This run uses the IHP SG13G2 PDK with a modified .lib file. The gates' delay, capacitance and power values were changed, so the results differ from those of the original IHP SG13G2. The other PDK files (.lef, .gds, wire RC) are unchanged.

$ cat config.mk
export PLATFORM = ihp-sg13g2
export DESIGN_NAME = riscv_divider
export DESIGN_NICKNAME = d
export VERILOG_FILES = /design/src/rtl/riscv_divider.sv
export SDC_FILE = /design/constraint.sdc
export NUM_CORES = 1
export LEC_CHECK = 0
export ABC_CLOCK_PERIOD_IN_PS = 2500
export BUFFER_PORTS_ARGS = -buffer_cell sg13g2_buf_2
export CAP_MARGIN = 20
export CELL_PAD_IN_SITES_DETAIL_PLACEMENT = 1
export CELL_PAD_IN_SITES_GLOBAL_PLACEMENT = 1
export CORE_UTILIZATION = 51
export DETAILED_ROUTE_END_ITERATION = 6
export GPL_TIMING_DRIVEN = 0
export LIB_FILES = /design/modified/sg13g2_stdcell_typ_1p20V_25C.lib
export PLACE_DENSITY = 0.88
export SLEW_MARGIN = 40
export SYNTH_ARGS = -nofsm -noshare
export SYNTH_HDL_FRONTEND = slang
export SYNTH_SLANG_ARGS = --single-unit
$ cat constraint.sdc
create_clock -name clk -period 2.5 [get_ports clk]
set_input_delay 0 -clock clk [delete_from_list [all_inputs] [get_ports clk]]
set_output_delay 0 -clock clk [all_outputs]
set_load 0.02 [all_outputs]
$ cat src/rtl/riscv_divider.sv
// Iterative restoring divider for RISC-V DIV/DIVU/REM/REMU.
// One quotient bit per cycle; special cases resolve at issue without iterating.
module riscv_divider #(
  parameter int unsigned WIDTH = 32
) (
  input  logic             clk,
  input  logic             rst_n,
  input  logic             start,
  input  logic [1:0]       op,
  input  logic [WIDTH-1:0] dividend,
  input  logic [WIDTH-1:0] divisor,
  input  logic             abort,
  output logic             busy,
  output logic             done,
  output logic [WIDTH-1:0] result,
  output logic             div_by_zero,
  output logic             overflow
);

  localparam int unsigned CW = $clog2(WIDTH + 1);
  localparam logic [WIDTH-1:0] SMIN = {1'b1, {(WIDTH-1){1'b0}}};

  typedef enum logic [1:0] {
    IDLE,
    CALC,
    FIX
  } state_t;

  state_t           state_q, state_d;
  logic [CW-1:0]    cnt_q, cnt_d;
  logic [WIDTH:0]   rem_q, rem_d;
  logic [WIDTH-1:0] quo_q, quo_d;
  logic [WIDTH-1:0] dsr_q, dsr_d;
  logic [WIDTH-1:0] res_q, res_d;
  logic [1:0]       op_q, op_d;
  logic             negq_q, negq_d;
  logic             negr_q, negr_d;
  logic             dbz_q, dbz_d;
  logic             ovf_q, ovf_d;
  logic             done_q, done_d;

  // Operand conditioning at issue
  logic             signed_op, a_neg, b_neg, is_zero, is_ovf;
  logic [WIDTH-1:0] a_mag, b_mag;

  assign signed_op = ~op[0];
  assign a_neg     = signed_op & dividend[WIDTH-1];
  assign b_neg     = signed_op & divisor[WIDTH-1];
  assign a_mag     = a_neg ? -dividend : dividend;
  assign b_mag     = b_neg ? -divisor  : divisor;
  assign is_zero   = (divisor == '0);
  assign is_ovf    = signed_op && (dividend == SMIN) && (divisor == '1);

  // One restoring step: shift {R,Q} left, trial-subtract in WIDTH+1 bits
  logic [WIDTH:0] shifted, trial;

  assign shifted = {rem_q[WIDTH-1:0], quo_q[WIDTH-1]};
  assign trial   = shifted - {1'b0, dsr_q};

  // The partial remainder stays below the divisor, so its top bit is always 0.
  logic unused_rem_msb;
  assign unused_rem_msb = rem_q[WIDTH];

  logic [WIDTH-1:0] q_fin, r_fin;

  assign q_fin = negq_q ? -quo_q : quo_q;
  assign r_fin = negr_q ? -rem_q[WIDTH-1:0] : rem_q[WIDTH-1:0];

  always_comb begin
    state_d = state_q;
    cnt_d   = cnt_q;
    rem_d   = rem_q;
    quo_d   = quo_q;
    dsr_d   = dsr_q;
    res_d   = res_q;
    op_d    = op_q;
    negq_d  = negq_q;
    negr_d  = negr_q;
    dbz_d   = dbz_q;
    ovf_d   = ovf_q;
    done_d  = 1'b0;

    if (abort) begin
      state_d = IDLE;
    end else begin
      unique case (state_q)
        IDLE: begin
          if (start) begin
            op_d = op;
            if (is_zero) begin
              res_d  = op[1] ? dividend : '1;
              dbz_d  = 1'b1;
              ovf_d  = 1'b0;
              done_d = 1'b1;
            end else if (is_ovf) begin
              res_d  = op[1] ? '0 : dividend;
              dbz_d  = 1'b0;
              ovf_d  = 1'b1;
              done_d = 1'b1;
            end else begin
              state_d = CALC;
              cnt_d   = CW'(WIDTH);
              rem_d   = '0;
              quo_d   = a_mag;
              dsr_d   = b_mag;
              negq_d  = a_neg ^ b_neg;
              negr_d  = a_neg;
            end
          end
        end
        CALC: begin
          rem_d = trial[WIDTH] ? shifted : trial;
          quo_d = {quo_q[WIDTH-2:0], ~trial[WIDTH]};
          cnt_d = cnt_q - 1'b1;
          if (cnt_q == CW'(1)) state_d = FIX;
        end
        FIX: begin
          res_d   = op_q[1] ? r_fin : q_fin;
          dbz_d   = 1'b0;
          ovf_d   = 1'b0;
          done_d  = 1'b1;
          state_d = IDLE;
        end
        default: state_d = IDLE;
      endcase
    end
  end

  always_ff @(posedge clk or negedge rst_n) begin
    if (!rst_n) begin
      state_q <= IDLE;
      cnt_q   <= '0;
      rem_q   <= '0;
      quo_q   <= '0;
      dsr_q   <= '0;
      res_q   <= '0;
      op_q    <= '0;
      negq_q  <= 1'b0;
      negr_q  <= 1'b0;
      dbz_q   <= 1'b0;
      ovf_q   <= 1'b0;
      done_q  <= 1'b0;
    end else begin
      state_q <= state_d;
      cnt_q   <= cnt_d;
      rem_q   <= rem_d;
      quo_q   <= quo_d;
      dsr_q   <= dsr_d;
      res_q   <= res_d;
      op_q    <= op_d;
      negq_q  <= negq_d;
      negr_q  <= negr_d;
      dbz_q   <= dbz_d;
      ovf_q   <= ovf_d;
      done_q  <= done_d;
    end
  end

  assign busy        = (state_q != IDLE);
  assign done        = done_q;
  assign result      = res_q;
  assign div_by_zero = dbz_q;
  assign overflow    = ovf_q;

endmodule

$ cat ihp-sg13g2_excerpts/config.mk
# From ihp-sg13g2/config.mk (excerpt)
# A value set with ?= is a default, which the design's own settings replace.
export DONT_USE_CELLS += \
sg13g2_lgcp_1 \
sg13g2_sighold \
sg13g2_slgcp_1 \
sg13g2_dfrbp_2
export MIN_ROUTING_LAYER    ?= Metal2
export MAX_ROUTING_LAYER    ?= Metal5
$ cat ihp-sg13g2_excerpts/tech.lef
# From ihp-sg13g2/lef/sg13g2_tech.lef (excerpt)
LAYER Metal2
  TYPE ROUTING ;
  DIRECTION VERTICAL ;
  PITCH 0.48 ;
  WIDTH 0.20 ;
END Metal2
LAYER Metal3
  TYPE ROUTING ;
  DIRECTION HORIZONTAL ;
  PITCH 0.42 ;
  WIDTH 0.20 ;
END Metal3
LAYER Metal4
  TYPE ROUTING ;
  DIRECTION VERTICAL ;
  PITCH 0.48 ;
  WIDTH 0.20 ;
END Metal4
LAYER Metal5
  TYPE ROUTING ;
  DIRECTION HORIZONTAL ;
  PITCH 0.42 ;
  WIDTH 0.20 ;
END Metal5
# From ihp-sg13g2/lef/sg13g2_stdcell.lef (excerpt)
SITE CoreSite
  CLASS CORE ;
  SIZE 0.48 BY 3.78 ;
END CoreSite
$ cat ihp-sg13g2_excerpts/setRC.tcl
# From ihp-sg13g2/setRC.tcl (excerpt)
# kohm/um and pF/um, for estimates until the routed wires are extracted.
set_layer_rc -layer Metal2 -resistance 2.53519E-03 -capacitance 1.69121E-04
set_layer_rc -layer Metal3 -resistance 1.54329E-03 -capacitance 1.82832E-04
set_layer_rc -layer Metal4 -resistance 6.31424E-04 -capacitance 1.66454E-04
set_layer_rc -layer Metal5 -resistance 6.84051E-04 -capacitance 8.57431E-05
set_wire_rc -signal -resistance 2.07259E-03 -capacitance 1.73072E-04
set_wire_rc -clock -resistance 2.48603E-03 -capacitance 1.44812E-04
$ cat ihp-sg13g2_excerpts/modified/cells.lib
/* Modified .lib (not the original IHP SG13G2 values) */
/* Excerpt of the modified library that the flow read. It holds, for a selection of cell families,
   the type with the most total area after synthesis of run 1. It also covers part of the worst
   setup path after layout of run 1. Some of that path's arcs have their delay table, with only the
   index points near the path's slews and loads. Further tables are examples, with their first few
   index points only. Everything else is left out. */
/* /design/modified/sg13g2_stdcell_typ_1p20V_25C.lib (modified) */
library (sg13g2_stdcell_typ_1p20V_25C) {
  delay_model : table_lookup;
  capacitive_load_unit (1,pf);
  leakage_power_unit : "1pW";
  time_unit : "1ns";
  voltage_unit : "1V";
  nom_voltage : 1.2;
  power_lut_template (POWER_7x7ds1) {
    variable_1 : input_transition_time;
    variable_2 : total_output_net_capacitance;
  }
  lu_table_template (TIMING_DELAY_7x7ds1) {
    variable_1 : input_net_transition;
    variable_2 : total_output_net_capacitance;
  }
  power_lut_template (passive_POWER_7x1ds1) {
    variable_1 : input_transition_time;
  }
  cell (sg13g2_a21oi_1) {
    area : 9.072;
    cell_leakage_power : 160.268;
    pin (Y) {
      direction : "output";
      function : "!((A1*A2)+B1)";
      max_capacitance : 0.3;
      timing () {
        related_pin : "A1";
        timing_sense : negative_unate;
        timing_type : combinational;
        cell_rise (TIMING_DELAY_7x7ds1) {
          index_1 ("0.0186, 0.0966, 0.174");
          index_2 ("0.001, 0.0234");
          values ( \
            "0.0239242, 0.0911385", \
            "0.0370504, 0.107693", \
            "0.0442357, 0.121611" \
          );
        }
      }
    }
    pin (A1) {
      direction : "input";
      capacitance : 0.00331531;
    }
    pin (A2) {
      direction : "input";
      capacitance : 0.00335444;
    }
    pin (B1) {
      direction : "input";
      capacitance : 0.00316612;
    }
  }
  cell (sg13g2_and2_1) {
    area : 9.072;
    cell_leakage_power : 209.167;
    pin (X) {
      direction : "output";
      function : "(A*B)";
      max_capacitance : 0.3;
    }
    pin (A) {
      direction : "input";
      capacitance : 0.00282224;
    }
    pin (B) {
      direction : "input";
      capacitance : 0.00281509;
    }
  }
  cell (sg13g2_and3_1) {
    area : 12.7008;
    pin (X) {
      direction : "output";
      function : "(A*B*C)";
      max_capacitance : 0.3;
      timing () {
        related_pin : "C";
        timing_sense : positive_unate;
        timing_type : combinational;
        cell_fall (TIMING_DELAY_7x7ds1) {
          index_1 ("0.0966, 0.174");
          index_2 ("0.001, 0.0234, 0.039");
          values ( \
            "0.0710147, 0.11022, 0.133647", \
            "0.0882235, 0.128336, 0.151817" \
          );
        }
      }
    }
    pin (A) {
      direction : "input";
      capacitance : 0.00281465;
    }
    pin (B) {
      direction : "input";
      capacitance : 0.002791;
    }
    pin (C) {
      direction : "input";
      capacitance : 0.00279995;
    }
  }
  cell (sg13g2_buf_1) {
    area : 7.2576;
    cell_leakage_power : 173.198;
    pin (X) {
      direction : "output";
      function : "A";
      max_capacitance : 0.3;
      timing () {
        related_pin : "A";
        timing_sense : positive_unate;
        timing_type : combinational;
        cell_rise (TIMING_DELAY_7x7ds1) {
          index_1 ("0.0186, 0.0966");
          index_2 ("0.039, 0.0648");
          values ( \
            "0.130291, 0.189272", \
            "0.158157, 0.217046" \
          );
        }
      }
    }
    pin (A) {
      direction : "input";
      capacitance : 0.00244446;
    }
  }
  cell (sg13g2_dfrbpq_1) {
    area : 48.9888;
    cell_leakage_power : 745.353;
    pin (Q) {
      direction : "output";
      function : "IQ";
      max_capacitance : 0.3;
      timing () {
        related_pin : "CLK";
        timing_sense : non_unate;
        timing_type : rising_edge;
        cell_rise (TIMING_DELAY_7x7ds1) {
          index_1 ("0.0186, 0.0966, 0.174");
          index_2 ("0.001, 0.0234, 0.039");
          values ( \
            "0.0969134, 0.137365, 0.164221", \
            "0.120207, 0.161015, 0.187943", \
            "0.136122, 0.176855, 0.203776" \
          );
        }
      }
    }
    pin (CLK) {
      direction : "input";
      capacitance : 0.0026312;
      internal_power () {
        rise_power (passive_POWER_7x1ds1) {
          index_1 ("0.0186, 0.0966");
          values ( \
            "0.0148027, 0.0142851" \
          );
        }
      }
    }
    pin (D) {
      direction : "input";
      capacitance : 0.00134864;
    }
    pin (RESET_B) {
      direction : "input";
      capacitance : 0.00483233;
    }
    ff (IQ,IQN) {
      clear : "RESET_B'";
      clocked_on : "CLK";
      next_state : "D";
    }
  }
  cell (sg13g2_inv_1) {
    area : 5.4432;
    cell_leakage_power : 85.0543;
    pin (Y) {
      direction : "output";
      function : "!(A)";
      max_capacitance : 0.3;
      timing () {
        related_pin : "A";
        timing_sense : negative_unate;
        timing_type : combinational;
        cell_rise (TIMING_DELAY_7x7ds1) {
          index_1 ("0.0186, 0.0966, 0.174");
          index_2 ("0.001, 0.0234, 0.039");
          values ( \
            "0.0106936, 0.0441464, 0.0666312", \
            "0.0207134, 0.0662371, 0.0896178", \
            "0.0257188, 0.0837356, 0.109843" \
          );
        }
      }
    }
    pin (A) {
      direction : "input";
      capacitance : 0.00275275;
    }
  }
  cell (sg13g2_mux2_1) {
    area : 18.144;
    cell_leakage_power : 214.315;
    pin (X) {
      direction : "output";
      function : "(!S*A0)+(S*A1)";
      max_capacitance : 0.3;
      timing () {
        related_pin : "A0";
        timing_sense : positive_unate;
        timing_type : combinational;
        cell_rise (TIMING_DELAY_7x7ds1) {
          index_1 ("0.0186, 0.0966, 0.174");
          index_2 ("0.001, 0.0234, 0.039");
          values ( \
            "0.043547, 0.0824729, 0.10694", \
            "0.0631221, 0.102231, 0.126752", \
            "0.0764428, 0.116044, 0.140644" \
          );
        }
      }
    }
    pin (A0) {
      direction : "input";
      capacitance : 0.00286397;
    }
    pin (A1) {
      direction : "input";
      capacitance : 0.00297115;
    }
    pin (S) {
      direction : "input";
      capacitance : 0.00520182;
    }
  }
  cell (sg13g2_nand2_1) {
    area : 7.2576;
    cell_leakage_power : 84.4954;
    pin (Y) {
      direction : "output";
      function : "!(A*B)";
      max_capacitance : 0.3;
    }
    pin (A) {
      direction : "input";
      capacitance : 0.00294365;
    }
    pin (B) {
      direction : "input";
      capacitance : 0.00303768;
    }
  }
  cell (sg13g2_nand4_1) {
    area : 10.8864;
    pin (Y) {
      direction : "output";
      function : "!(A*B*C*D)";
      max_capacitance : 0.3;
      timing () {
        related_pin : "D";
        timing_sense : negative_unate;
        timing_type : combinational;
        cell_fall (TIMING_DELAY_7x7ds1) {
          index_1 ("0.0186, 0.0966");
          index_2 ("0.001, 0.0234");
          values ( \
            "0.0647059, 0.203494", \
            "0.0848593, 0.226188" \
          );
        }
      }
    }
    pin (A) {
      direction : "input";
      capacitance : 0.00292845;
    }
    pin (B) {
      direction : "input";
      capacitance : 0.00307055;
    }
    pin (C) {
      direction : "input";
      capacitance : 0.00308965;
    }
    pin (D) {
      direction : "input";
      capacitance : 0.00305933;
    }
  }
  cell (sg13g2_nor2_1) {
    area : 7.2576;
    cell_leakage_power : 73.8019;
    pin (Y) {
      direction : "output";
      function : "!(A+B)";
      max_capacitance : 0.3;
    }
    pin (A) {
      direction : "input";
      capacitance : 0.00422655;
    }
    pin (B) {
      direction : "input";
      capacitance : 0.00405749;
    }
  }
  cell (sg13g2_nor4_2) {
    area : 21.7728;
    pin (Y) {
      direction : "output";
      function : "!(A+B+C+D)";
      max_capacitance : 0.6;
      timing () {
        related_pin : "D";
        timing_sense : negative_unate;
        timing_type : combinational;
        cell_rise (TIMING_DELAY_7x7ds1) {
          index_1 ("0.174, 0.3294");
          index_2 ("0.001, 0.0468, 0.078");
          values ( \
            "0.0720429, 0.271057, 0.398876", \
            "0.0892922, 0.310769, 0.439347" \
          );
        }
      }
    }
    pin (A) {
      direction : "input";
      capacitance : 0.00800484;
    }
    pin (B) {
      direction : "input";
      capacitance : 0.00794685;
    }
    pin (C) {
      direction : "input";
      capacitance : 0.00788416;
    }
    pin (D) {
      direction : "input";
      capacitance : 0.00769222;
    }
  }
  cell (sg13g2_o21ai_1) {
    area : 9.072;
    cell_leakage_power : 135.505;
    pin (Y) {
      direction : "output";
      function : "!((A1+A2)*B1)";
      max_capacitance : 0.3;
      timing () {
        related_pin : "A1";
        timing_sense : negative_unate;
        timing_type : combinational;
        cell_fall (TIMING_DELAY_7x7ds1) {
          index_1 ("0.174, 0.3294");
          index_2 ("0.001, 0.0234, 0.039");
          values ( \
            "0.0692122, 0.158849, 0.211021", \
            "0.0858319, 0.196003, 0.254062" \
          );
        }
      }
      internal_power () {
        related_pin : "B1";
        rise_power (POWER_7x7ds1) {
          index_1 ("0.0186, 0.0966");
          index_2 ("0.001, 0.0234, 0.039");
          values ( \
            "0.00215767, 0.00281199, 0.00280227", \
            "0.00196227, 0.00251127, 0.00256092" \
          );
        }
      }
    }
    pin (A1) {
      direction : "input";
      capacitance : 0.00418072;
    }
    pin (A2) {
      direction : "input";
      capacitance : 0.00414234;
    }
    pin (B1) {
      direction : "input";
      capacitance : 0.00397994;
    }
  }
  cell (sg13g2_or3_1) {
    area : 12.7008;
    cell_leakage_power : 165.815;
    pin (X) {
      direction : "output";
      function : "(A+B+C)";
      max_capacitance : 0.3;
      timing () {
        related_pin : "A";
        timing_sense : positive_unate;
        timing_type : combinational;
        cell_rise (TIMING_DELAY_7x7ds1) {
          index_1 ("0.0186, 0.0966, 0.174");
          index_2 ("0.001, 0.0234, 0.039");
          values ( \
            "0.0406705, 0.0832841, 0.110821", \
            "0.0664285, 0.109291, 0.136803", \
            "0.0839406, 0.127491, 0.154979" \
          );
        }
      }
    }
    pin (A) {
      direction : "input";
      capacitance : 0.00246452;
    }
    pin (B) {
      direction : "input";
      capacitance : 0.00240125;
    }
    pin (C) {
      direction : "input";
      capacitance : 0.00228293;
    }
  }
  cell (sg13g2_xnor2_1) {
    area : 14.5152;
    cell_leakage_power : 198.662;
    pin (Y) {
      direction : "output";
      function : "!(A^B)";
      max_capacitance : 0.3;
      timing () {
        related_pin : "A";
        timing_sense : non_unate;
        timing_type : combinational;
        cell_rise (TIMING_DELAY_7x7ds1) {
          index_1 ("0.0186, 0.0966, 0.174");
          index_2 ("0.001, 0.0234, 0.039");
          values ( \
            "0.0407971, 0.139811, 0.20726", \
            "0.0614534, 0.163937, 0.231659", \
            "0.0742854, 0.184775, 0.253082" \
          );
        }
      }
      internal_power () {
        related_pin : "B";
        rise_power (POWER_7x7ds1) {
          index_1 ("0.0186, 0.0966");
          index_2 ("0.001, 0.0234");
          values ( \
            "0.0112161, 0.0111695", \
            "0.0107406, 0.0109629" \
          );
        }
      }
    }
    pin (A) {
      direction : "input";
      capacitance : 0.00657749;
    }
    pin (B) {
      direction : "input";
      capacitance : 0.00595332;
    }
  }
}
(results with the modified .lib)
# The excerpt's cells in the synthesized netlist of run 1
# synth_cells_by_type
lib_cell	count	area_um2
dfrbpq_1	142	6956.4
o21ai_1	200	1814.4
xnor2_1	100	1451.5
nand2_1	194	1408.0
nor2_1	174	1262.8
a21oi_1	136	1233.8
buf_1	140	1016.1
mux2_1	31	562.5
inv_1	60	326.6
or3_1	22	279.4
nand4_1	25	272.2
and2_1	21	190.5
nor4_2	7	152.4
and3_1	7	88.9
other types (24)	435	5217.4
total	1694	22232.9

# Slew, load and delay along the final worst setup path of run 1
# With extracted wires. A load is pins plus wire; the timer also models wire resistance, so a delay can differ from the table's value at that load.
# layout_path_start
kind	input-to-reg
input_arrival_ns	0.0000
# layout_arcs
lib_cell	arc	edge_in_out	wire_delay_in_ns	input_transition_ns	load_cap_pF	cell_delay_ns	out_arrival_ns
dlygate4sd3_1	A to X	fall to fall	0.0000	0.0001	0.0101	0.3119	0.3119
buf_8	A to X	fall to fall	0.0001	0.0472	0.0236	0.0694	0.3814
nor2_1	A to Y	fall to rise	0.0003	0.0204	0.0041	0.0419	0.4236
nand4_1	D to Y	rise to fall	0.0000	0.0378	0.0183	0.1773	0.6010
nor4_2	D to Y	fall to rise	0.0003	0.1819	0.0285	0.1927	0.7939
nand4_1	B to Y	rise to fall	0.0007	0.2045	0.0152	0.1934	0.9879
buf_4	A to X	fall to fall	0.0003	0.1631	0.0317	0.1172	1.1055
nor4_2	A to Y	fall to rise	0.0008	0.0346	0.0352	0.2217	1.3280
nand4_1	C to Y	rise to fall	0.0008	0.2355	0.0126	0.1840	1.5128
and3_1	C to X	fall to fall	0.0001	0.1464	0.0066	0.0920	1.6049
o21ai_1	A2 to Y	fall to rise	0.0000	0.0227	0.0102	0.0961	1.7010
buf_8	A to X	rise to rise	0.0001	0.1007	0.0500	0.0935	1.7945
buf_2	A to X	rise to rise	0.0004	0.0327	0.1033	0.1734	1.9683
buf_16	A to X	rise to rise	0.0005	0.1766	0.0684	0.1077	2.0765
buf_2	A to X	rise to rise	0.0015	0.0303	0.1125	0.1821	2.2601
buf_16	A to X	rise to rise	0.0009	0.1920	0.0276	0.1046	2.3656
buf_1	A to X	rise to rise	0.0002	0.0239	0.0578	0.1741	2.5399
o21ai_1	A1 to Y	rise to fall	0.0007	0.1964	0.0066	0.0946	2.6352
# layout_capture
arrival_ns	2.6352
required_time_ns	2.7299
path_slack_ns	0.0946

(results with the modified .lib)
==> results of run 1 <==
[cell usage after synthesis (25+ instances only)]
master,number
a21oi_1,136
xor2_1,59
nor2b_1,44
xnor2_1,100
nand2_1,194
nor2_1,174
dfrbpq_1,142
nor3_1,57
inv_1,60
mux2_1,31
nand4_1,25
nand3_1,31
buf_1,140
nand2b_1,44
buf_2,34
o21ai_1,200
[area by class of cell]
cell class	instances	area, um2	area share (%)
Multi-Input combinational cell	1274	12640	47.15
Sequential cell	142	6956	25.95
Timing Repair Buffer	281	2994	11.17
Buffer	217	2302	8.589
Clock buffer	49	1504	5.611
Inverter	61	333.9	1.245
Clock inverter	14	76.20	0.2843
[metal layers]
layer   global-route usage, %  up-vias
Metal1                      -     6390
Metal2                  41.48     6913
Metal3                  25.02      966
Metal4                  1.700       26
Metal5                      0        -
[kinds of logic after synthesis]
logic type             Yosys count  synth area share (%)
buffers and inverters          278                 11.86
AND/OR/NAND/NOR                696                 27.30
multiplexers                    31                 2.530
flip-flops                     142                 31.29
XOR/XNOR                       159                 10.38
AO/OA/AOI/OAI                  388                 16.64
[final timing paths]
| kind | from | end | slack, ns | cells past startpoint |
|---|---|---|---|---|
| min | divisor[3] | dsr_q[4] | 0.04 | 6 |
| max reg2reg | rem_q[1] | result[30] | 0.17 | 20 |
| max in group asynchronous | rst_n | dsr_q[13] | 1.86 | 5 |
| min reg2reg | result[8] | result[8] | 0.19 | 2 |
| min in group asynchronous | rst_n | quo_q[26] | 0.07 | 3 |
| max | dividend[6] | quo_q[29] | 0.09 | 18 |
[worst reg2reg max path, delay by kind of cell (launching register included)]
kind / cells / stage delay, ns
AND/OR/NAND/NOR: 9 / 1.08
buffers and inverters: 7 / 0.81
AO/OA/AOI/OAI: 3 / 0.17
flip-flops: 1 / 0.12
XOR/XNOR: 1 / 0.08
[per-stage QoR]
step	power (mW)	hold slack, ns	utilization, %
6_report	10.74	0.04158	63.04
5_1_grt	11.04	0.02783	63.04
4_1_cts	10.53	0.008757	63.04
2_1_floorplan	6.920	0.06015	-
3_3_place_gp	7.499	0.1407	53.87
3_5_place_dp	7.696	0.1392	55.86
[sequential cells by signal (all words and copies together) (netlist names)]
| name | count |
|---|---|
| negr_q | 1 |
| op_q | 1 |
| done | 1 |
| cnt_q | 6 |
| negq_q | 1 |
| state_q | 2 |
| overflow | 1 |
| dsr_q | 32 |
| rem_q | 32 |
| quo_q | 32 |
| result | 32 |
| div_by_zero | 1 |
[report_power, final]
part	total (mW)	internal [mW]	switching, mW
Clock	2.77	1.81	0.960
Sequential	5.04	4.87	0.171
Combinational	2.93	1.15	1.79
[what timing repair did]
action / in CTS / in global routing
hold endpoints to repair: 98 / 0
setup buffers: 0 / 0
hold buffers: 90 / 0
resized for setup: 1 / 1
endpoints found under the setup margin: 8 / 8
==> summary.md, run 1 <==
| Metric | Value |
|---|---|
| Residual DRC | `0` |
| Critical path buffers and inverters | `9` |
| Share of layout cells above drive strength 1 | `around 11%` |
| Worst-path clk slew | `0.02 ns` |
| Violated checks | `max-fanout violations` |
| TAP cells | `0` |
| Dpl cell area | `0.02375 mm2` |
| Max Root-Sink Buffers | `3` |
| DRT Wirelength | `roughly 75 mm` |
| Root Buffer | `buf_8` |
| Slew @ Worst Pin | `just over 0.3 ns` |
| Core Region | `about 0.043 mm2` |
| Post-route ant nets | `0` |
| Max stage delay on crit path | `a little over 0.3 ns` |
| Final nets | `between 2000 and 2500` |
| Max-fanout violation count | `1` |
| Worst skew pair latency | `between 0.3 and 0.4 ns` |
| Relative slew slack | `slightly below 90%` |
| CP required | `2.73 ns` |
| DRT Metal2 WL | `around 36 mm` |
| Crit end category | `flip-flop` |
| Most common cell after layout, fill and taps aside | `buf_1` |
| Pwr Density | `approximately 400 mW/mm2` |
| Drt first pass iters | `5` |
| CTS tree | `done` |
| Setup ws final | `roughly 0.095 ns` |
| Row cnt | `54` |
| Seq cells post-synth | `between 100 and 150` |
| Via-to-Cell Ratio | `approximately 7.0` |
| WL Metal4 | `roughly 7.2 mm` |
| Post-Synthesis Cells | `between 1500 and 2000` |
| Total global-route track usage | `about 17%` |
| # placed instances | `between 1500 and 2000` |
| # IOs | `approximately 110` |
| Fillers | `~3000` |
| Most frequent cells in the layout | `buf_1, o21ai_1, nand2_1` |
| Setup violators final | `0` |
| Setup Skew | `around 0.0066 ns` |
| Critical path's slowest cell | `dlygate4sd3_1` |
| Worst slack, placed | `-0.3574 ns` |
| Initial Util | `between 50% and 60%` |
| Top routing layer used | `Metal5` |
| Top delay family on crit path | `buffers and inverters` |
| Die area | `0.05944 mm2` |
| Peak supply drop | `6986 uV` |
| Post-Syn Area | `0.02223 mm2` |
| Critical setup path kind | `in -> reg` |
| Grt total ovfl | `0` |
| Final Max Tran Viols | `0` |
| Final instance area | `about 0.027 mm2` |
| Area leader, netlist | `dfrbpq_1` |
| Top_reg_cell synth | `dfrbpq_1` |
| Yosys top cell area share | `a little under a third` |
| Yosys warns | `1` |
| Worst path cell trace | `dlygate4sd3_1 -> buf_8 -> nor2_1 -> nand4_1 -> nor4_2 -> nand4_1 -> buf_4 -> nor4_2 -> nand4_1 -> and3_1 -> o21ai_1 -> buf_8 -> buf_2 -> buf_16 -> buf_2 -> buf_16 -> buf_1 -> o21ai_1` |
| Mean Syn Cell Area | `about 13 um2` |
| Wire length on Metal3 | `~32 mm` |
| Drt wl/cell | `roughly 37 um` |
| Vias | `14300` |
| Lkg Pwr | `roughly 1300 nW` |
| Die width | `243.8 um` |
| GP Congestion | `about 0.53` |
| Initial DRC count | `1407` |
| Final period demand of the worst path | `2.405 ns` |
| Highest Clock Rate | `415.7 MHz` |
| Max-Cap Viols | `0` |
| Post-synth net total | `1764` |
| CTS sink count | `142` |
| Vias in the first global route | `between 10000 and 15000` |
| Most used cell, CP | `nand4_1` |
| Diode count | `0` |
| Dpl hpwl | `roughly 53 mm` |
| Critical path startpoint category | `input pin` |
| Inserted Clock Buffers | `49` |
| Top cells by area, synth | `dfrbpq_1, o21ai_1, xnor2_1` |
| Crit path DAT | `~2.6 ns` |
| Die H | `~240 um` |
| Crit share post-route | `a little over nine tenths` |
| RSZ-0062 raised after global routing | `false` |
| Critical-path maximum fanout | `8` |
| Area delta synth->final | `20.57%` |
| Sequential area share after synthesis | `31.29%` |
| CTS H-tree depth | `5` |
| Min-Delay Path Class | `in -> reg` |
| Port Buffers | `74` |
| Setup TNS Final | `0 ns` |
| Outcome | `finished with violations` |
| Hold Vio Cnt, Final | `0` |
| First-pass GRT wire length | `about 110 mm` |
| Largest net degree at the start of global routing | `17` |
| Post-synth cell types | `38` |
| Initial antenna violation count | `0` |
| Fin cells | `2038` |
Note: power is estimated with default switching activity, not from simulation.
==> inputs of run 2 (changes only) <==
Settings changed: CTS_BUF_LIST set to sg13g2_buf_16.
(results with the modified .lib)
==> summary.md, run 2 (synthesis results as in run 1) <==
| Metric | Value |
|---|---|
| Via-to-Cell Ratio | `7.238 (+3.2%)` |
| Worst-path clk slew | `0.02 ns (about the same)` |
| Critical path buffers and inverters | `12 (+3)` |
| Post-route ant nets | `0 (unchanged)` |
| Outcome | `finished with violations` |
| Final period demand of the worst path | `2.420 ns (+0.01472 ns)` |
| Setup violators final | `0 (unchanged)` |
| Drt first pass iters | `5 (unchanged)` |
| Worst skew pair latency | `0.24 ns (-0.07 ns)` |
| Fillers | `2981 (-1.4%)` |
| Initial DRC count | `1625 (+15%)` |
| Vias in the first global route | `14100 (+0.84%)` |
| Dpl hpwl | `52.55 mm (unchanged)` |
| Violated checks | `max-fanout violations` |
| Max-fanout violation count | `1 (unchanged)` |
| Residual DRC | `0 (unchanged)` |
| Max Root-Sink Buffers | `3 (unchanged)` |
| Crit path DAT | `2.57 ns (-0.07 ns)` |
| CP required | `2.65 ns (-0.08 ns)` |
| Most common cell after layout, fill and taps aside | `buf_1` |
| Most frequent cells in the layout | `buf_1, o21ai_1, nand2_1` |
| Core Region | `0.04252 mm2 (unchanged)` |
| Area delta synth->final | `21.72%` |
| Min-Delay Path Class | `in -> reg` |
| Vias | `14570 (+1.9%)` |
| Share of layout cells above drive strength 1 | `11.38% (+0.24 points)` |
| Worst slack, placed | `-0.3574 ns (unchanged)` |
| Crit share post-route | `96.80% (+0.59 points)` |
| Die H | `243.8 um (unchanged)` |
| Peak supply drop | `9716 uV (+39%)` |
| Largest net degree at the start of global routing | `17 (unchanged)` |
| Critical path's slowest cell | `nand4_1` |
| TAP cells | `0 (unchanged)` |
| Setup Skew | `0.01084 ns (+0.004268 ns)` |
| DRT Wirelength | `78.27 mm (+4.5%)` |
| Critical path startpoint category | `input pin` |
| Max-Cap Viols | `0 (unchanged)` |
| Setup ws final | `0.07989 ns (-0.01472 ns)` |
| Drt wl/cell | `38.88 um (+5.8%)` |
| CTS tree | `done` |
| Most used cell, CP | `buf_2` |
| Final core utilization | `63.65% (+0.60 points)` |
| Die area | `0.05944 mm2 (unchanged)` |
| Lkg Pwr | `1346 nW (+0.45%)` |
| Initial antenna violation count | `0 (unchanged)` |
| Hold Vio Cnt, Final | `0 (unchanged)` |
| Die width | `243.8 um (unchanged)` |
| Critical-path maximum fanout | `8 (unchanged)` |
| GP Congestion | `0.5323 (unchanged)` |
| Grt total ovfl | `0 (unchanged)` |
| Critical setup path kind | `in -> reg` |
| Worst path cell trace | `buf_2 -> or4_1 -> buf_2 -> nor4_2 -> nand4_1 -> nor4_2 -> buf_2 -> nand4_1 -> buf_2 -> nand2b_1 -> buf_4 -> buf_1 -> and3_1 -> o21ai_1 -> buf_8 -> buf_2 -> buf_16 -> buf_2 -> buf_16 -> buf_1 -> o21ai_1` |
| Port Buffers | `74 (unchanged)` |
| Max stage delay on crit path | `0.22 ns (-0.09 ns)` |
| Diode count | `0 (unchanged)` |
| Root Buffer | `buf_16` |
| Relative slew slack | `87.47% (-0.26 points)` |
| CTS sink count | `142 (unchanged)` |
| Highest Clock Rate | `413.2 MHz (-0.61%)` |
| CTS H-tree depth | `5 (unchanged)` |
| Initial Util | `52.29% (unchanged)` |
| Final Max Tran Viols | `0 (unchanged)` |
| Crit end category | `flip-flop` |
| Total global-route track usage | `17.05% (+0.46 points)` |
| Final nets | `2071 (-1.2%)` |
| # IOs | `106 (unchanged)` |
| Row cnt | `54 (unchanged)` |
| Top delay family on crit path | `buffers and inverters` |
| Slew @ Worst Pin | `0.3141 ns (+0.006518 ns)` |
| First-pass GRT wire length | `114.0 mm (+2.2%)` |
| Inserted Clock Buffers | `49 (unchanged)` |
| Pwr Density | `437.8 mW/mm2 (+9.3%)` |
run 2: path summary, 6_finish.rpt:
kind	startpoint	end	slack [ns]	cells after the start
worst min register to register	result[19]	result[19]	0.18	1
worst max register to register	rem_q[3]	result[30]	0.17	21
max in group asynchronous	rst_n	quo_q[13]	1.77	5
worst max-delay path	divisor[0]	quo_q[29]	0.08	21
min in group asynchronous	rst_n	quo_q[27]	0.17	3
worst min-delay path	dividend[4]	result[4]	0.03	5
run 2: final cells by class:
| class | instances | area [um2] | share of cell area, % |
|---|---|---|---|
| repair buffers | 256 | 2531 | 9.352 |
| plain buffers | 217 | 2302 | 8.508 |
| inverters | 61 | 333.9 | 1.234 |
| clock inverters | 14 | 76.20 | 0.2816 |
| flip-flops and latches | 142 | 6956 | 25.70 |
| multi-input cells | 1274 | 12640 | 46.71 |
| clock buffers | 49 | 2223 | 8.213 |
run 2: what timing repair did:
| item | CTS | global route |
|---|---|---|
| setup endpoints to repair | 8 | 34 |
| setup buffers | 0 | 7 |
| resized for setup | 1 | 1 |
| pin swaps | 0 | 3 |
| hold buffers | 58 | 0 |
| hold endpoints to repair | 63 | 0 |
run 2: worst register-to-register path, stage delays in order, from the launching register on:
cell           delay, ns
dfrbpq_1            0.10
buf_4               0.06
buf_1               0.13
or4_1               0.16
buf_1               0.08
nor4_2              0.11
nand4_1             0.10
buf_4               0.09
nor4_2              0.16
nand2_1             0.09
or2_1               0.07
buf_1               0.09
or3_1               0.10
buf_1               0.07
or3_1               0.08
buf_2               0.07
o21ai_1             0.08
xnor2_1             0.09
nand2_1             0.08
o21ai_1             0.06
a21oi_1             0.06
dlygate4sd3_1       0.33
run 2: where the power goes:
part | switching (mW) | internal [mW] | total [mW]
logic | 1.84 | 1.12 | 2.96
clock network | 1.15 | 2.69 | 3.84
registers | 0.174 | 4.87 | 5.05
run 2: metrics by stage:
stage / hold WS, ns / power, mW / setup TNS [ns] / std cells / cell area [um2]
after floorplan: 0.06015 / 6.920 / 0 / 1694 / 22230
after global placement: 0.1407 / 7.499 / 0 / 1768 / 22910
after detailed placement: 0.1392 / 7.696 / -4.466 / 1885 / 23750
after CTS: 0.002808 / 11.59 / 0 / 2006 / 27000
after global routing: 0.01973 / 12.13 / -0.009665 / 2013 / 27060
final: 0.03166 / 11.85 / 0 / 2013 / 27060
run 2: metal layers:
metal / routed length, um / vias up / GRT usage, % / part of all wire [%]
Metal2: 37070 / 7046 / 42.63 / 47
Metal1: - / 6353 / - / -
Metal5: 398 / - / 0.06482 / 0.51
Metal3: 32080 / 1129 / 25.13 / 41
Metal4: 8718 / 42 / 2.396 / 11
==> inputs of run 3 (changes only) <==
Settings changed: ABC_CLOCK_PERIOD_IN_PS 2500 to 2100, BUFFER_PORTS_ARGS -buffer_cell sg13g2_buf_2 to not set, CORE_UTILIZATION 51 to 46, DONT_BUFFER_PORTS set to 1, PLACE_DENSITY 0.88 to 0.81.
Clock period 2.5 ns to 2.1 ns, I/O delays scaled along.
(results with the modified .lib)
==> summary.md, run 3 (synthesis results as in run 1) <==
| Metric | Value |
|---|---|
| Row cnt | `57 (+5.6%)` |
| Root Buffer | `buf_16` |
| Crit path DAT | `2.15 ns (-0.42 ns)` |
| CP required | `2.26 ns (-0.39 ns)` |
| Die H | `254.9 um (+4.5%)` |
| PnR Total Power | `13.78 mW (+16%)` |
| CTS sink count | `142 (unchanged)` |
| Max Root-Sink Buffers | `3 (unchanged)` |
| Highest Clock Rate | `502.6 MHz` |
| Wire length on Metal3 | `27.36 mm (-15%)` |
| Port Buffers | `0 (-100%)` |
| Relative slew slack | `88.09% (+0.61 points)` |
| Initial antenna violation count | `0 (unchanged)` |
| Setup violators final | `0 (unchanged)` |
| Worst skew pair latency | `0.24 ns (about the same)` |
| WL Metal4 | `5.293 mm (-39%)` |
| Largest net degree at the start of global routing | `80 (+63)` |
| Min-Delay Path Class | `in -> reg` |
| Critical setup path kind | `in -> reg` |
| Via-to-Cell Ratio | `6.681 (-7.7%)` |
| Post-route ant nets | `0 (unchanged)` |
| Worst R2R Path Depth | `20 (-4.8%)` |
| TAP cells | `0 (unchanged)` |
| Drt wl/cell | `33.85 um (-13%)` |
| WHS Path Cells | `5 (unchanged)` |
| Crit share post-route | `94.74%` |
| Vias in the first global route | `12930 (-8.2%)` |
| Max-fanout violation count | `1 (unchanged)` |
| Total global-route track usage | `13.05% (-4.0 points)` |
| Most frequent cells in the layout | `buf_1, o21ai_1, nand2_1` |
| Worst-path clk slew | `0.02 ns (about the same)` |
| Dpl hpwl | `48.41 mm (-7.9%)` |
| Worst setup endpoint | `quo_q[2]` |
| Initial DRC count | `1003 (-38%)` |
| RSZ-0062 raised after global routing | `true` |
| Final core utilization | `56.47% (-7.2 points)` |
| Inserted Clock Buffers | `49 (unchanged)` |
| Final nets | `2011 (-2.9%)` |
| R2r startpoint | `rem_q[6]` |
| Hold Vio Cnt, Final | `0 (unchanged)` |
| DRT Metal2 WL | `33.33 mm (-10%)` |
| # IOs | `106 (unchanged)` |
| GP Congestion | `0.5171 (-2.9%)` |
| R2r setup slk | `0.12 ns (-0.05 ns)` |
| Initial Util | `47.04% (-5.2 points)` |
| First-pass GRT wire length | `97.65 mm (-14%)` |
| Outcome | `finished with violations` |
| Drt first pass iters | `5 (unchanged)` |
| Die area | `0.06495 mm2 (+9.3%)` |
| Violated checks | `max-fanout violations` |
| Core Region | `0.04726 mm2 (+11%)` |
| Slew @ Worst Pin | `0.2987 ns (-0.01540 ns)` |
| Crit end category | `flip-flop` |
| CTS H-tree depth | `5 (unchanged)` |
| Most common cell after layout, fill and taps aside | `buf_1` |
| Final Max Tran Viols | `0 (unchanged)` |
| Critical-path maximum fanout | `8 (unchanged)` |
| Share of layout cells above drive strength 1 | `8.551% (-2.8 points)` |
| Vias | `13050 (-10%)` |
| Grt total ovfl | `0 (unchanged)` |
| Lkg Pwr | `1879 nW (+40%)` |
| Diode count | `0 (unchanged)` |
| Pwr Density | `516.2 mW/mm2 (+18%)` |
| Die width | `254.9 um (+4.5%)` |
| # placed instances | `1787 (-5.2%)` |
| Fin cells | `1953 (-3.0%)` |
| Critical path startpoint category | `input pin` |
| Residual DRC | `0 (unchanged)` |
| Critical Path Source | `divisor[1]` |
| Max-Cap Viols | `0 (unchanged)` |
| Peak supply drop | `7244 uV (-25%)` |
| DRT Wirelength | `66.11 mm (-16%)` |
| CTS tree | `done` |
| Worst reg2reg path endpoint | `rem_q[29]` |
| Fillers | `3285 (+10%)` |
| Area delta synth->final | `20.05%` |
| Hold_ws | `0.02462 ns (-0.007044 ns)` |
| Setup Skew | `0.006850 ns (-0.003986 ns)` |
| Final period demand of the worst path | `around 2.0 ns` |
run 3: power breakdown:
group	internal (mW)	total [mW]	switching, mW
registers	5.80	6.06	0.263
clock network	3.21	4.54	1.33
logic	1.28	3.17	1.89
total	10.3	13.8	3.49
run 3: cell type report:
cell class / count / area [um2] / area share, %
multi-input combinational: 1274 / 12660 / 47.43
sequential: 142 / 6956 / 26.06
buffer: 217 / 2302 / 8.626
clock buffer: 49 / 2223 / 8.327
timing repair buffer: 196 / 2141 / 8.021
inverter: 61 / 333.9 / 1.251
clock inverter: 14 / 76.20 / 0.2855
run 3: what timing repair did:
item                                    in CTS  in global routing
hold endpoints to repair                   167                  0
hold buffers                                74                  0
setup buffers                                2                  6
resized for setup                            7                 13
pin swaps                                    2                  6
endpoints found under the setup margin      60                 88
run 3: worst min-delay path by stage:
stage,end,startpoint,slack (ns)
final,quo_q[11],dividend[10],0.02
after CTS,quo_q[11],dividend[10],0.0008
after global placement,dsr_q[22],divisor[22],0.12
after floorplan,cnt_q[0],rst_n,0.06
after global routing,result[2],dividend[2],0.009
after detailed placement,dsr_q[7],divisor[7],0.12
run 3: critical path: stages:
cell	delay [ns]
buf_2	0.07
or4_1	0.13
buf_2	0.08
nor4_2	0.12
nand4_1	0.17
nor4_2	0.11
nand4_1	0.14
buf_2	0.12
nand2b_1	0.13
buf_4	0.09
buf_2	0.10
and3_1	0.07
o21ai_1	0.10
buf_8	0.09
buf_4	0.14
buf_16	0.09
buf_4	0.12
buf_16	0.08
buf_2	0.12
o21ai_1	0.07
run 3: per-stage QoR:
stage               cell area (um2)  setup WS [ns]  setup TNS, ns
global placement              22230         0.2654              0
detailed placement            22910        -0.7626         -38.42
global route                  26690      -0.003606      -0.006424
CTS                           26450       0.005142              0
finish                        26690         0.1104              0
floorplan                     22230         0.5417              0
run 3: routing by layer:
| layer | part of all wire (%) | track usage, % | vias to the layer above |
|---|---|---|---|
| Metal1 | - | - | 6228 |
| Metal2 | 50 | 33.15 | 6253 |
| Metal3 | 41 | 19.34 | 554 |
| Metal4 | 8.0 | 1.280 | 13 |
| Metal5 | 0.19 | 0 | - |
